File: config.mk
export PLATFORM = ihp-sg13g2
export DESIGN_NAME = cpu_mc
export DESIGN_NICKNAME = d
export VERILOG_FILES = /design/src/rtl/cpu_mc_pkg.sv /design/src/rtl/cpu_mc_alu.sv /design/src/rtl/cpu_mc.sv
export SDC_FILE = /design/constraint.sdc
export NUM_CORES = 1
export LEC_CHECK = 0
export ABC_CLOCK_PERIOD_IN_PS = 5100
export BUFFER_PORTS_ARGS = -buffer_cell sg13g2_buf_2
export CAP_MARGIN = 30
export CELL_PAD_IN_SITES_DETAIL_PLACEMENT = 0
export CELL_PAD_IN_SITES_GLOBAL_PLACEMENT = 1
export CORE_UTILIZATION = 25
export DETAILED_ROUTE_END_ITERATION = 8
export GPL_TIMING_DRIVEN = 0
export PLACE_DENSITY_LB_ADDON = 0.25
export SLEW_MARGIN = 20
export SYNTH_ARGS = -nofsm -noshare
export SYNTH_HDL_FRONTEND = slang
export SYNTH_SLANG_ARGS = --single-unit
export TNS_END_PERCENT = 5
File: constraint.sdc
create_clock -name clk -period 5.1 [get_ports clk]
set_clock_uncertainty 0.2 [all_clocks]
set_input_delay 0.51 -clock clk [delete_from_list [all_inputs] [get_ports clk]]
set_output_delay 0.51 -clock clk [all_outputs]
set_load 0.02 [all_outputs]
File: src/rtl/cpu_mc_pkg.sv
`default_nettype none
// ============================================================================
// Module   : cpu_mc_pkg
// Purpose  : Opcodes, condition codes, FSM states and instruction field
//            positions shared by the multi-cycle 16-bit-ISA core.
// Revision : 1.0  initial release
// ============================================================================
package cpu_mc_pkg;

    localparam logic [3:0] OP_ADD  = 4'h0;
    localparam logic [3:0] OP_SUB  = 4'h1;
    localparam logic [3:0] OP_AND  = 4'h2;
    localparam logic [3:0] OP_OR   = 4'h3;
    localparam logic [3:0] OP_XOR  = 4'h4;
    localparam logic [3:0] OP_MOV  = 4'h5;
    localparam logic [3:0] OP_ADDI = 4'h6;
    localparam logic [3:0] OP_LDI  = 4'h7;
    localparam logic [3:0] OP_LD   = 4'h8;
    localparam logic [3:0] OP_ST   = 4'h9;
    localparam logic [3:0] OP_BR   = 4'hA;
    localparam logic [3:0] OP_CMP  = 4'hB;
    localparam logic [3:0] OP_HALT = 4'hF;

    localparam logic [3:0] CC_AL = 4'h0;
    localparam logic [3:0] CC_EQ = 4'h1;
    localparam logic [3:0] CC_NE = 4'h2;
    localparam logic [3:0] CC_LT = 4'h3;
    localparam logic [3:0] CC_GE = 4'h4;
    localparam logic [3:0] CC_CS = 4'h5;
    localparam logic [3:0] CC_CC = 4'h6;
    localparam logic [3:0] CC_MI = 4'h7;

    localparam int F_OP_LSB   = 12;
    localparam int F_RD_LSB   = 9;
    localparam int F_RA_LSB   = 6;
    localparam int F_RB_LSB   = 3;
    localparam int F_COND_LSB = 8;
    localparam int F_IMM6_W   = 6;
    localparam int F_IMM9_W   = 9;
    localparam int F_OFF8_W   = 8;

    typedef enum logic [1:0] {
        FETCH = 2'd0,
        EXEC  = 2'd1,
        MEM   = 2'd2,
        HALT  = 2'd3
    } state_e;

    typedef enum logic [2:0] {
        ALU_ADD = 3'd0,
        ALU_SUB = 3'd1,
        ALU_AND = 3'd2,
        ALU_OR  = 3'd3,
        ALU_XOR = 3'd4
    } alu_op_e;

    // Codes 8..F fall through to "never", turning the branch into a no-op.
    function automatic logic cond_true(input logic [3:0] cond, input logic [3:0] nzcv);
        logic n, z, c, v;
        n = nzcv[3];
        z = nzcv[2];
        c = nzcv[1];
        v = nzcv[0];
        case (cond)
            CC_AL:   cond_true = 1'b1;
            CC_EQ:   cond_true = z;
            CC_NE:   cond_true = ~z;
            CC_LT:   cond_true = (n != v);
            CC_GE:   cond_true = (n == v);
            CC_CS:   cond_true = c;
            CC_CC:   cond_true = ~c;
            CC_MI:   cond_true = n;
            default: cond_true = 1'b0;
        endcase
    endfunction

endpackage
`default_nettype wire

File: src/rtl/cpu_mc_alu.sv
`default_nettype none
// ============================================================================
// Module   : cpu_mc_alu
// Purpose  : Combinational ALU producing a DATA_W result and NZCV flags.
// Revision : 1.0  initial release
// ============================================================================
module cpu_mc_alu
    import cpu_mc_pkg::*;
#(
    parameter int DATA_W = 16
) (
    input  logic [DATA_W-1:0] a,
    input  logic [DATA_W-1:0] b,
    input  alu_op_e           op,
    output logic [DATA_W-1:0] result,
    output logic [3:0]        nzcv
);

    localparam int MSB = DATA_W - 1;

    logic [DATA_W:0] sum;
    logic            c;
    logic            v;

    always_comb begin
        sum    = '0;
        result = '0;
        c      = 1'b0;
        v      = 1'b0;
        case (op)
            ALU_ADD: begin
                sum    = {1'b0, a} + {1'b0, b};
                result = sum[MSB:0];
                c      = sum[DATA_W];
                v      = (a[MSB] == b[MSB]) && (result[MSB] != a[MSB]);
            end
            ALU_SUB: begin
                // a + ~b + 1: the carry out is the inverted borrow.
                sum    = {1'b0, a} + {1'b0, ~b} + {{DATA_W{1'b0}}, 1'b1};
                result = sum[MSB:0];
                c      = sum[DATA_W];
                v      = (a[MSB] != b[MSB]) && (result[MSB] != a[MSB]);
            end
            ALU_AND: result = a & b;
            ALU_OR:  result = a | b;
            ALU_XOR: result = a ^ b;
            default: result = '0;
        endcase
        nzcv = {result[MSB], (result == '0), c, v};
    end

endmodule
`default_nettype wire

File: src/rtl/cpu_mc.sv
`default_nettype none
// ============================================================================
// Module   : cpu_mc
// Purpose  : Multi-cycle core, 16-bit ISA, one shared req/ack memory port.
// Revision : 1.0  initial release
// ============================================================================
module cpu_mc
    import cpu_mc_pkg::*;
#(
    parameter int          DATA_W   = 16,
    parameter int          ADDR_W   = 16,
    parameter int unsigned RESET_PC = 0
) (
    input  logic              clk,
    input  logic              RESET,
    output logic              mem_req,
    output logic              mem_we,
    output logic [ADDR_W-1:0] mem_addr,
    output logic [DATA_W-1:0] mem_wdata,
    input  logic [DATA_W-1:0] mem_rdata,
    input  logic              mem_ack,
    output logic [ADDR_W-1:0] pc_out,
    output logic [3:0]        cc_out,
    output logic              halted
);

    localparam logic [ADDR_W-1:0] PC_INIT = ADDR_W'(RESET_PC);
    localparam logic [ADDR_W-1:0] PC_STEP = ADDR_W'(2);

    state_e            state_q, state_d;
    logic [ADDR_W-1:0] pc_q, pc_d;
    logic [3:0]        cc_q, cc_d;
    logic [15:0]       ir_q, ir_d;
    logic [DATA_W-1:0] regs_q [8];
    logic [DATA_W-1:0] regs_d [8];

    logic [3:0]        op;
    logic [2:0]        rd, ra, rb;
    logic [3:0]        cond;
    logic [7:0]        off8;
    logic [DATA_W-1:0] imm6_sext, imm9_sext;
    logic [DATA_W-1:0] a_val, b_val, alu_b, alu_result;
    logic [3:0]        alu_nzcv;
    alu_op_e           alu_op;
    logic [ADDR_W-1:0] ra_addr, pc_plus2, br_target;
    logic              xfer;
    logic              rf_we;
    logic [DATA_W-1:0] rf_wdata;

    assign op   = ir_q[F_OP_LSB +: 4];
    assign rd   = ir_q[F_RD_LSB +: 3];
    assign ra   = ir_q[F_RA_LSB +: 3];
    assign rb   = ir_q[F_RB_LSB +: 3];
    assign cond = ir_q[F_COND_LSB +: 4];
    assign off8 = ir_q[F_OFF8_W-1:0];

    assign imm6_sext = {{(DATA_W-F_IMM6_W){ir_q[F_IMM6_W-1]}}, ir_q[F_IMM6_W-1:0]};
    assign imm9_sext = {{(DATA_W-F_IMM9_W){ir_q[F_IMM9_W-1]}}, ir_q[F_IMM9_W-1:0]};

    assign a_val = regs_q[ra];
    assign b_val = regs_q[rb];
    assign alu_b = (op == OP_ADDI) ? imm6_sext : b_val;

    assign pc_plus2  = pc_q + PC_STEP;
    assign br_target = pc_plus2 + {{(ADDR_W-F_OFF8_W-1){off8[7]}}, off8, 1'b0};
    assign xfer      = mem_req & mem_ack;

    generate
        if (DATA_W >= ADDR_W) begin : g_addr_trunc
            assign ra_addr = a_val[ADDR_W-1:0];
        end else begin : g_addr_zext
            assign ra_addr = {{(ADDR_W-DATA_W){1'b0}}, a_val};
        end
    endgenerate

    always_comb begin
        case (op)
            OP_SUB, OP_CMP: alu_op = ALU_SUB;
            OP_AND:         alu_op = ALU_AND;
            OP_OR:          alu_op = ALU_OR;
            OP_XOR:         alu_op = ALU_XOR;
            default:        alu_op = ALU_ADD;
        endcase
    end

    cpu_mc_alu #(
        .DATA_W (DATA_W)
    ) u_alu (
        .a      (a_val),
        .b      (alu_b),
        .op     (alu_op),
        .result (alu_result),
        .nzcv   (alu_nzcv)
    );

    always_ff @(posedge clk or posedge RESET) begin
        if (RESET) begin
            state_q <= FETCH;
        end else begin
            state_q <= state_d;
        end
    end

    always_comb begin
        state_d = state_q;
        case (state_q)
            FETCH: if (xfer) state_d = EXEC;
            EXEC: begin
                case (op)
                    OP_LD, OP_ST: state_d = MEM;
                    OP_HALT:      state_d = HALT;
                    default:      state_d = FETCH;
                endcase
            end
            MEM:     if (xfer) state_d = FETCH;
            HALT:    state_d = HALT;
            default: state_d = FETCH;
        endcase
    end

    // The request is masked by RESET directly so it drops without waiting for a clock.
    always_comb begin
        mem_req   = ((state_q == FETCH) || (state_q == MEM)) && !RESET;
        mem_we    = (state_q == MEM) && (op == OP_ST);
        mem_addr  = (state_q == MEM) ? ra_addr : pc_q;
        mem_wdata = mem_we ? b_val : '0;
        halted    = (state_q == HALT);
        pc_out    = pc_q;
        cc_out    = cc_q;
    end

    always_comb begin
        pc_d     = pc_q;
        cc_d     = cc_q;
        ir_d     = ir_q;
        rf_we    = 1'b0;
        rf_wdata = '0;
        case (state_q)
            FETCH: if (xfer) ir_d = mem_rdata[15:0];
            EXEC: begin
                case (op)
                    OP_ADD, OP_SUB, OP_AND, OP_OR, OP_XOR, OP_ADDI: begin
                        rf_we    = 1'b1;
                        rf_wdata = alu_result;
                        cc_d     = alu_nzcv;
                        pc_d     = pc_plus2;
                    end
                    OP_CMP: begin
                        cc_d = alu_nzcv;
                        pc_d = pc_plus2;
                    end
                    OP_MOV: begin
                        rf_we    = 1'b1;
                        rf_wdata = b_val;
                        pc_d     = pc_plus2;
                    end
                    OP_LDI: begin
                        rf_we    = 1'b1;
                        rf_wdata = imm9_sext;
                        pc_d     = pc_plus2;
                    end
                    OP_BR:               pc_d = cond_true(cond, cc_q) ? br_target : pc_plus2;
                    OP_LD, OP_ST, OP_HALT: pc_d = pc_q;
                    default:             pc_d = pc_plus2;
                endcase
            end
            MEM: begin
                if (xfer) begin
                    pc_d = pc_plus2;
                    if (op == OP_LD) begin
                        rf_we    = 1'b1;
                        rf_wdata = mem_rdata;
                    end
                end
            end
            default: pc_d = pc_q;
        endcase
    end

    always_comb begin
        for (int i = 0; i < 8; i++) begin
            regs_d[i] = (rf_we && (rd == 3'(i))) ? rf_wdata : regs_q[i];
        end
    end

    always_ff @(posedge clk or posedge RESET) begin
        if (RESET) begin
            pc_q <= PC_INIT;
            cc_q <= 4'b0000;
            ir_q <= 16'h0000;
            for (int i = 0; i < 8; i++) begin
                regs_q[i] <= '0;
            end
        end else begin
            pc_q <= pc_d;
            cc_q <= cc_d;
            ir_q <= ir_d;
            for (int i = 0; i < 8; i++) begin
                regs_q[i] <= regs_d[i];
            end
        end
    end

endmodule
`default_nettype wire

==> flow_metrics.py, run 1 <==
metrics = {
    "final_layout": {
        "seqCellArea_mm2": 0.00808,
        "nFillCells": 6224,
        "num-nets-final": 1832,
        "multi_input_area_mm2": 0.0130,
        "syn2layout_area_growth_pct": 16.2,
        "drive_gt1_frac": 0.116,
        "antennaDiodeCount": 0,
    },
    "worst_setup_path": {
        "crit_arrival_ns": 4.26,
        "critical_path_class": "reg2reg",
        "crit_top_cell": "buf_1",
        "endpoint_kind": "flop",
        "path_buf_inv": 13,
        "startpoint_type": "flop",
        "required_ns": 5.05,
        "max_stage_delay_ns": 0.31,
        "crit_family": "buffers and inverters",
        "slowest_stage": "buf_1",
        "path_max_fanout": 8,
        "crit_chain": "buf_4 > buf_1 > inv_1 > buf_4 > buf_1 > buf_4 > buf_1 > mux2_1 > buf_8 > buf_1 > inv_1 > a21oi_1 > a221oi_1 > o21ai_1 > buf_2 > a221oi_1 > a221oi_1 > buf_2 > a21oi_2 > xor2_1 > o21ai_1 > o21ai_1 > buf_2 > a21oi_1",
    },
    "clocking": {
        "cts_buffer_depth": 3,
        "cts-hold-fix-buffers": 0,
        "cts_buffers": 49,
        "cts_tree": "done",
        "cts-root-buf": "buf_16",
        "cts_sinks": 165,
        "cts_max_level": 5,
        "clock_latency_ns": 0.30,
        "cts_resized": 0,
        "postCtsSetupRepairBufs": 0,
        "clk_pin_slew_ns": 0.02,
    },
    "drt": {
        "drt_iter0_markers": 737,
        "first_pass_iters": 5,
        "drc": 0,
        "num_vias": 12600,
        "ant_nets": 0,
        "vias_per_cell": 6.93,
        "routed_wirelength_mm": 75.9,
        "wire_per_inst_um": 41.8,
    },
    "synth": {
        "yosys_warnings": 1,
        "synth.avg_cell_area_um2": 15.0,
        "synthCells": 1567,
        "synth_nets": 1586,
        "syn_area_mm2": 0.0234,
        "ys_seq_area_frac": 0.345,
        "synth_top_area_frac": 0.345,
        "ys_top_cells_by_area": "dfrbpq_1, mux4_1, mux2_1",
        "yosysTopAreaCell": "dfrbpq_1",
        "synth_seq_cells": 165,
        "ys_types": 37,
    },
    "pwr": {
        "p_leak_uw": 4.23,
        "powerDensity_mw_per_mm2": 380,
        "vdd_drop_max_mv": 4.61,
        "p_total_uw": 10300,
    },
    "sta": {
        "timing.final.ws_setup_ns": 0.790,
        "min_period_ns": 4.31,
        "maxSlewHeadroom": 0.776,
        "period_share": 0.845,
        "rsz0062_at_grt": "false",
        "slew_violations": 0,
        "drv_fanout": 1,
        "fmax_mhz": 232,
        "worst_hold_slack_ns": 0.0920,
        "final-hold-violation-count": 0,
        "tightest_slew_ns": 0.562,
        "setup_viol": 0,
    },
    "floorplan": {
        "tap_cells": 0,
        "rows": 80,
        "die_h_um": 341,
        "die-area_mm2": 0.116,
        "core_area_mm2": 0.0925,
        "io_pins": 74,
        "start_util": 0.254,
        "die_w_um": 341,
    },
    "min_path": {
        "hp-class": "reg2reg",
    },
    "grt": {
        "grt_util_metal2": 0.196,
        "use_metal3": 0.143,
        "grt_max_degree": 17,
        "grt_pass1_wl_mm": 108,
        "antenna_found_initial": 0,
        "globalRouteTotalUtil": 0.0844,
        "overflow": 0,
        "grt-busiest-layer": "Metal2",
        "grt_pass1_vias": 13100,
        "grtUsagemetal4": 0.00283,
    },
    "run_status": {
        "outcome": "complete, but fails checks",
        "violations": "fanout limit",
    },
    "flow_run": {
        "maxCapViolations": 0,
    },
    "place": {
        "pre_cts_ws_ns": 0.799,
        "io_buffer_count": 72,
        "gp_congestion": 0.468,
        "hpwl_mm": 61.2,
    },
}
## cells in the final DEF, fill, tap and decap left out, types with 50 or more instances in the layout
cell      netlist  layout
buf_1         145     268
dfrbpq_1      165     165
inv_1          47      52
buf_16          1      50
nand2_1       145     145
mux4_1         57      57
mux2_1         80      80
and2_1         50      50
o21ai_1       157     157
buf_2          38     110
nor2_1        164     164
a21oi_1       132     132
## where the power goes
| group | internal (uW) | total (uW) | switching (uW) |
|---|---|---|---|
| sequential | 2380 | 2580 | 200 |
| clock | 1390 | 1950 | 550 |
| combinational | 2460 | 5810 | 3350 |
## synthesized netlist by cell type, drive strengths merged
library cell,count
buf,217
dfrbpq,165
nor2,164
o21ai,157
nand2,147
a21oi,143
mux2,80
mux4,57
and2,51
inv,49
a22oi,46
a221oi,44
nor3,41
xnor2,34
nand3,24
nor2b,24
nand2b,22
a21o,17
and3,15
or2,14
xor2,13
nor4,10
nand4,9
or3,7
nand3b,6
or4,6
and4,4
tielo,1
## cell type report
class	count	area share
Multi-Input combinational cell	1135	0.479
Sequential cell	165	0.297
Clock buffer	49	0.0816
Buffer	217	0.0752
Timing Repair Buffer	195	0.0568
Inverter	49	0.00992
Clock inverter	5	0.000999
Tie cell	1	0.000266
## kinds of logic after synthesis
kind of cell,share of synthesized area
other,0.000310
AND/OR/NAND/NOR,0.196
AO/OA/AOI/OAI,0.176
XOR/XNOR,0.0291
buffers and inverters,0.0989
flip-flops,0.345
multiplexers,0.155
## flip-flops by register name, indices dropped and copies added (netlist names)
register	count
cc_out	4
ir_q	16
pc_out	15
regs_q	128
state_q	2
## per-layer routing
metal   vias up  wire, um
Metal4        8      2710
Metal3      302     35800
Metal5        -        66
Metal2     6129     37400
Metal1     6147         -
## worst reg2reg max path, stage delays in order (launching register included)
cell and delay [ns]:
dfrbpq_1 0.16, buf_4 0.09, buf_1 0.25, inv_1 0.08, buf_4 0.12, buf_1 0.30
buf_4 0.23, buf_1 0.31, mux2_1 0.28, buf_8 0.10, buf_1 0.16, inv_1 0.13
a21oi_1 0.08, a221oi_1 0.18, o21ai_1 0.10, buf_2 0.13, a221oi_1 0.22, a221oi_1 0.13
buf_2 0.13, a21oi_2 0.12, xor2_1 0.19, o21ai_1 0.09, o21ai_1 0.12, buf_2 0.18
a21oi_1 0.09
## path summary, 6_finish.rpt
| kind | start | to | slack (ns) | cells after the start |
|---|---|---|---|---|
| worst max-delay path | ir_q[6] | regs_q[110] | 0.79 | 24 |
| worst min-delay path | regs_q[43] | regs_q[43] | 0.09 | 2 |
| worst max register to register | ir_q[6] | regs_q[110] | 0.79 | 24 |
| worst min register to register | regs_q[43] | regs_q[43] | 0.09 | 2 |
| max in group asynchronous | RESET | regs_q[28] | 3.25 | 7 |
| min in group asynchronous | RESET | ir_q[5] | 0.43 | 3 |
## per-stage QoR
step | util | instance area (um^2) | setup TNS, ns | cells
floorplan | - | 23400 | 0 | 1567
global placement | 0.261 | 24100 | -21.09 | 1639
detailed placement | 0.270 | 25000 | 0 | 1762
CTS | 0.295 | 27200 | 0 | 1816
global route | 0.295 | 27200 | 0 | 1816
finish | 0.295 | 27200 | 0 | 1816
No activity file was read; power rests on OpenSTA's default activity.
==> run 2: changes to the inputs <==
Settings changed: ABC_CLOCK_PERIOD_IN_PS 5100 to 3890.
Clock period 5.1 ns to 3.89 ns, I/O delays scaled along.
==> run 2 against run 1 <==
Net effect:
- the flow still finishes with violations (fanout limit)
- routed wire length up 0.23%
- sequential power up 31%
- global-route usage about the same
- worst setup slack worse by 0.59 ns
- sequential cell count unchanged
- cell count up 0.72%
- sequential share of layout area down 0.22 points
- cell area up 0.76%
- combinational power up 34%
- first-iteration DRC count up 0.81%
- clock power up 31%
- power up 33%
==> flow_metrics.py, run 2 (same netlist as run 1, synthesis figures left out) <==
metrics = {
    "sta": {
        "min_period_ns": 3.69,
        "maxSlewHeadroom": 0.781,
        "timing.final.ws_setup_ns": 0.199,
        "worst_hold_slack_ns": 0.0942,
        "fmax_mhz": 271,
        "drv_fanout": 1,
        "period_share": 0.949,
        "tightest_slew_ns": 0.549,
        "rsz0062_at_grt": "false",
        "slew_violations": 0,
        "setup_viol": 0,
        "final-hold-violation-count": 0,
    },
    "clocking": {
        "cts_buffer_depth": 3,
        "clk_pin_slew_ns": 0.02,
        "cts-root-buf": "buf_16",
        "cts_sinks": 165,
        "cts_tree": "done",
        "cts_max_level": 5,
        "cts-hold-fix-buffers": 0,
        "clock_latency_ns": 0.30,
        "cts_buffers": 49,
    },
    "pwr": {
        "clockPowerShare": 0.186,
        "powerDensity_mw_per_mm2": 500,
        "p_leak_uw": 4.22,
        "vdd_drop_max_mv": 6.02,
        "swShare": 0.395,
        "p_total_uw": 13700,
        "pwr-share-comb": 0.568,
        "cell_internal_pwr_uw": 8300,
        "p_sw_uw": 5430,
        "seq_power_share": 0.246,
    },
    "floorplan": {
        "die-area_mm2": 0.116,
        "core_area_mm2": 0.0925,
        "rows": 80,
        "io_pins": 74,
        "die_w_um": 341,
        "tap_cells": 0,
        "die_h_um": 341,
        "start_util": 0.254,
    },
    "final_layout": {
        "seqCellArea_mm2": 0.00808,
        "multi_input_area_mm2": 0.0130,
        "largest_register_ff_count": 128,
        "final_common_cell": "buf_1",
        "final_cell_mix": "buf_1, dfrbpq_1, nor2_1",
        "antennaDiodeCount": 0,
        "num-nets-final": 1845,
        "postLayoutCellArea_mm2": 0.0274,
        "final_cells": 1829,
        "nFillCells": 6223,
        "syn2layout_area_growth_pct": 17.1,
        "largest_register": "regs_q",
        "drive_gt1_frac": 0.130,
    },
    "run_status": {
        "violations": "fanout limit",
        "outcome": "complete, but fails checks",
    },
    "drt": {
        "drc": 0,
        "wire_per_inst_um": 41.6,
        "ant_nets": 0,
        "vias_per_cell": 6.90,
        "first_pass_iters": 4,
        "drt_iter0_markers": 743,
        "routed_wirelength_mm": 76.1,
        "num_vias": 12600,
    },
    "place": {
        "pre_cts_ws_ns": -0.411,
        "hpwl_mm": 61.2,
        "io_buffer_count": 72,
        "placedCellCount": 1762,
        "place_area_mm2": 0.0250,
        "gp_congestion": 0.468,
    },
    "worst_setup_path": {
        "timing.rr.start": "ir_q[5]",
        "crit_chain": "buf_8 > buf_16 > buf_2 > buf_8 > buf_4 > mux4_1 > a21o_1 > a22oi_1 > buf_2 > buf_2 > a21o_1 > a221oi_1 > a221oi_1 > buf_4 > buf_1 > a221oi_1 > o21ai_1 > nand4_1 > a221oi_1 > nor2_1 > a21oi_1 > buf_2 > a21oi_1",
        "endpoint_kind": "flop",
        "max_stage_delay_ns": 0.22,
        "startpoint_type": "flop",
        "crit_arrival_ns": 3.66,
        "path_max_fanout": 8,
        "crit_family": "compound AO/OA/AOI/OAI gates",
        "r2r_slack_ns": 0.20,
        "critical_path_class": "reg2reg",
        "required_ns": 3.86,
        "slowest_stage": "mux4_1",
        "path_buf_inv": 10,
        "crit_start": "ir_q[5]",
    },
    "grt": {
        "globalRouteTotalUtil": 0.0844,
        "overflow": 0,
        "grt_pass1_wl_mm": 108,
        "grt_max_degree": 17,
        "grt_pass1_vias": 13100,
        "antenna_found_initial": 0,
    },
    "min_path": {
        "worstHoldStart": "regs_q[43]",
        "hp-class": "reg2reg",
    },
    "flow_run": {
        "maxCapViolations": 0,
    },
}
[run 2: changes by cell type in the layout (fill, tap and decap cells not counted), sizes merged]
cell	delta
buf	+13
[run 2: cell type report]
class	instances	area share
sequential	165	0.295
tie	1	0.000264
buffer	217	0.0751
timing repair buffer	208	0.0629
multi-input combinational	1135	0.475
clock buffer	49	0.0810
inverter	49	0.00992
clock inverter	5	0.000992
[run 2: worst min-delay path, cell delays in order (launching register included)]
cell and delay (ns):
dfrbpq_1 0.18, nand2_1 0.04, o21ai_1 0.04
[run 2: layer usage]
layer   vias to the layer above  track usage  wire length [um]
Metal1                     6173            -                 -
Metal5                        -            0                 0
Metal4                        0      0.00283              2450
Metal2                     6182        0.196             37700
Metal3                      262        0.143             36000
[run 2: worst paths after layout]
kind | cells past startpoint | end
worst min-delay path | 2 | regs_q[43]
min in group asynchronous | 3 | ir_q[5]
worst max register to register | 23 | regs_q[88]
worst min register to register | 2 | regs_q[43]
max in group asynchronous | 7 | regs_q[57]
worst max-delay path | 23 | regs_q[88]
[run 2: timing repair]
item / in CTS / in global routing
resized for setup: 12 / 21
endpoints found under the setup margin: 76 / 78
pin swaps: 2 / 4
gates cloned: 0 / 0
setup buffers: 5 / 8
[run 2: power groups by stage]
| stage | combinational, uW | clock [uW] | sequential [uW] |
|---|---|---|---|
| finish | 7790 | 2560 | 3380 |
| global route | 8500 | 2630 | 3430 |
| CTS | 7670 | 2560 | 3380 |
| detailed placement | 7570 | 0 | 3390 |
| global placement | 7330 | 0 | 3420 |
| floorplan | 5300 | 0 | 3360 |
[run 2: per-stage QoR]
stage / TNS [ns] / util
floorplan: 0 / -
global placement: -198.90 / 0.261
detailed placement: -15.87 / 0.270
CTS: 0 / 0.295
global route: 0 / 0.297
finish: 0 / 0.297
==> run 3: changes to the inputs <==
Settings changed: RECOVER_POWER set to 25.
==> run 3 against run 2 <==
Net effect:
- the run still ends with fanout limit unresolved
- cell count stayed put
- power barely moved
- worst hold slack about the same
- sequential cell count unchanged
- sequential share of layout area hardly changed
- register-to-register slack improved by 0.02 ns
==> flow_metrics.py, run 3 (same netlist as run 1, synthesis figures left out) <==
metrics = {
    "pwr": {
        "powerDensity_mw_per_mm2": 501,
        "vdd_drop_max_mv": 6.08,
        "p_leak_uw": 4.22,
    },
    "drt": {
        "vias_per_cell": 6.93,
        "routed_wirelength_mm": 76.2,
        "metal4_length_mm": 2.19,
        "num_vias": 12700,
        "drc": 0,
        "wire_per_inst_um": 41.7,
        "drt_iter0_markers": 777,
        "first_pass_iters": 4,
        "metal2Wirelength_mm": 38.0,
        "ant_nets": 0,
        "route.metal3.wl_mm": 36.0,
    },
    "sta": {
        "rsz0062_at_grt": "false",
        "drv_fanout": 1,
        "finalSetupTns_ns": 0,
        "min_period_ns": 3.67,
        "period_share": 0.945,
        "final-hold-violation-count": 0,
        "fmax_mhz": 272,
        "slew_violations": 0,
        "tightest_slew_ns": 0.555,
        "timing.final.ws_setup_ns": 0.215,
        "maxSlewHeadroom": 0.779,
        "setup_viol": 0,
    },
    "clocking": {
        "clock_latency_ns": 0.31,
        "cts-hold-fix-buffers": 0,
        "cts-root-buf": "buf_16",
        "cts_buffer_depth": 3,
        "cts_tree": "done",
        "cts_max_level": 5,
        "clk_pin_slew_ns": 0.02,
        "cts_buffers": 49,
        "cts_sinks": 165,
    },
    "flow_run": {
        "maxCapViolations": 0,
    },
    "final_layout": {
        "drive_gt1_frac": 0.120,
        "syn2layout_area_growth_pct": 16.9,
        "postLayoutCellArea_mm2": 0.0274,
        "num-nets-final": 1845,
        "final_common_cell": "buf_1",
        "final_cell_mix": "buf_1, dfrbpq_1, nor2_1",
        "largest_register_ff_count": 128,
        "antennaDiodeCount": 0,
        "nFillCells": 6226,
        "largest_register": "regs_q",
    },
    "worst_setup_path": {
        "crit_family": "compound AO/OA/AOI/OAI gates",
        "required_ns": 3.86,
        "startpoint_type": "flop",
        "critical_path_class": "reg2reg",
        "crit_arrival_ns": 3.64,
        "max_stage_delay_ns": 0.22,
        "crit_chain": "buf_8 > buf_16 > buf_2 > buf_8 > buf_4 > mux4_1 > a21o_1 > a22oi_1 > buf_2 > buf_2 > a21o_1 > a221oi_1 > a221oi_1 > buf_4 > buf_1 > a221oi_1 > o21ai_1 > nand4_1 > a221oi_1 > nor2_1 > a21oi_1 > buf_2 > a21oi_1",
        "endpoint_kind": "flop",
        "path_buf_inv": 10,
        "path_max_fanout": 8,
        "slowest_stage": "mux4_1",
    },
    "min_path": {
        "hp-class": "reg2reg",
    },
    "place": {
        "place_area_mm2": 0.0250,
        "hpwl_mm": 61.2,
        "io_buffer_count": 72,
        "pre_cts_ws_ns": -0.411,
        "gp_congestion": 0.468,
    },
    "floorplan": {
        "core_area_mm2": 0.0925,
        "die-area_mm2": 0.116,
        "io_pins": 74,
        "start_util": 0.254,
        "die_h_um": 341,
        "tap_cells": 0,
        "rows": 80,
        "die_w_um": 341,
    },
    "grt": {
        "grt_max_degree": 17,
        "overflow": 0,
        "grt_pass1_wl_mm": 108,
        "globalRouteTotalUtil": 0.0844,
        "antenna_found_initial": 0,
        "grt_pass1_vias": 13100,
    },
    "run_status": {
        "violations": "fanout limit",
        "outcome": "complete, but fails checks",
    },
}
run 3: cell count changes in the layout (fill, tap and decap cells not counted):
cell,before,now
buf_1,256,275
buf_2,125,106
run 3: repair_timing:
item | 4_1_cts | 5_1_grt
pin swaps | 2 | 4
resized for setup | 12 | 21
setup endpoints to repair | 76 | 78
hold endpoints to repair | 0 | 0
setup buffers | 5 | 8
run 3: cell type report:
class | count | area, um^2 | share of cell area
inverters | 49 | 272 | 0.00993
plain buffers | 217 | 2060 | 0.0752
flip-flops and latches | 165 | 8080 | 0.295
tie cells | 1 | 7.26 | 0.000265
clock inverters | 5 | 27.2 | 0.000993
multi-input cells | 1135 | 13000 | 0.476
repair buffers | 208 | 1690 | 0.0618
clock buffers | 49 | 2220 | 0.0811
run 3: final timing paths:
kind	start	slack (ns)	cells past startpoint	to
max	ir_q[5]	0.22	23	regs_q[88]
min	regs_q[43]	0.09	2	regs_q[43]
max reg2reg	ir_q[5]	0.22	23	regs_q[88]
min reg2reg	regs_q[43]	0.09	2	regs_q[43]
max in group asynchronous	RESET	2.16	7	regs_q[57]
min in group asynchronous	RESET	0.31	3	ir_q[5]
run 3: through the flow:
stage | util | cells | total power (uW) | hold slack (ns)
after floorplan | - | 1567 | 8660 | 0.0717
after global placement | 0.261 | 1639 | 10700 | 0.0821
after detailed placement | 0.270 | 1762 | 11000 | 0.0872
after CTS | 0.295 | 1821 | 13600 | 0.0815
after global routing | 0.296 | 1829 | 14600 | 0.0739
final | 0.296 | 1829 | 13700 | 0.0945
run 3: metal layers:
metal	vias up	GRT usage	share of wire
Metal5	-	0	0
Metal2	6245	0.196	0.50
Metal4	0	0.00283	0.029
Metal1	6175	-	-
Metal3	254	0.143	0.47
run 3: tightest hold or removal path: stages, from the launching register on:
cell and delay [ns]:
dfrbpq_1 0.18, nand2_1 0.04, o21ai_1 0.04
run 3: power by group:
group	switching [uW]	total, uW	internal, uW
clock network	725	2560	1830
logic	4450	7790	3340
registers	263	3380	3120
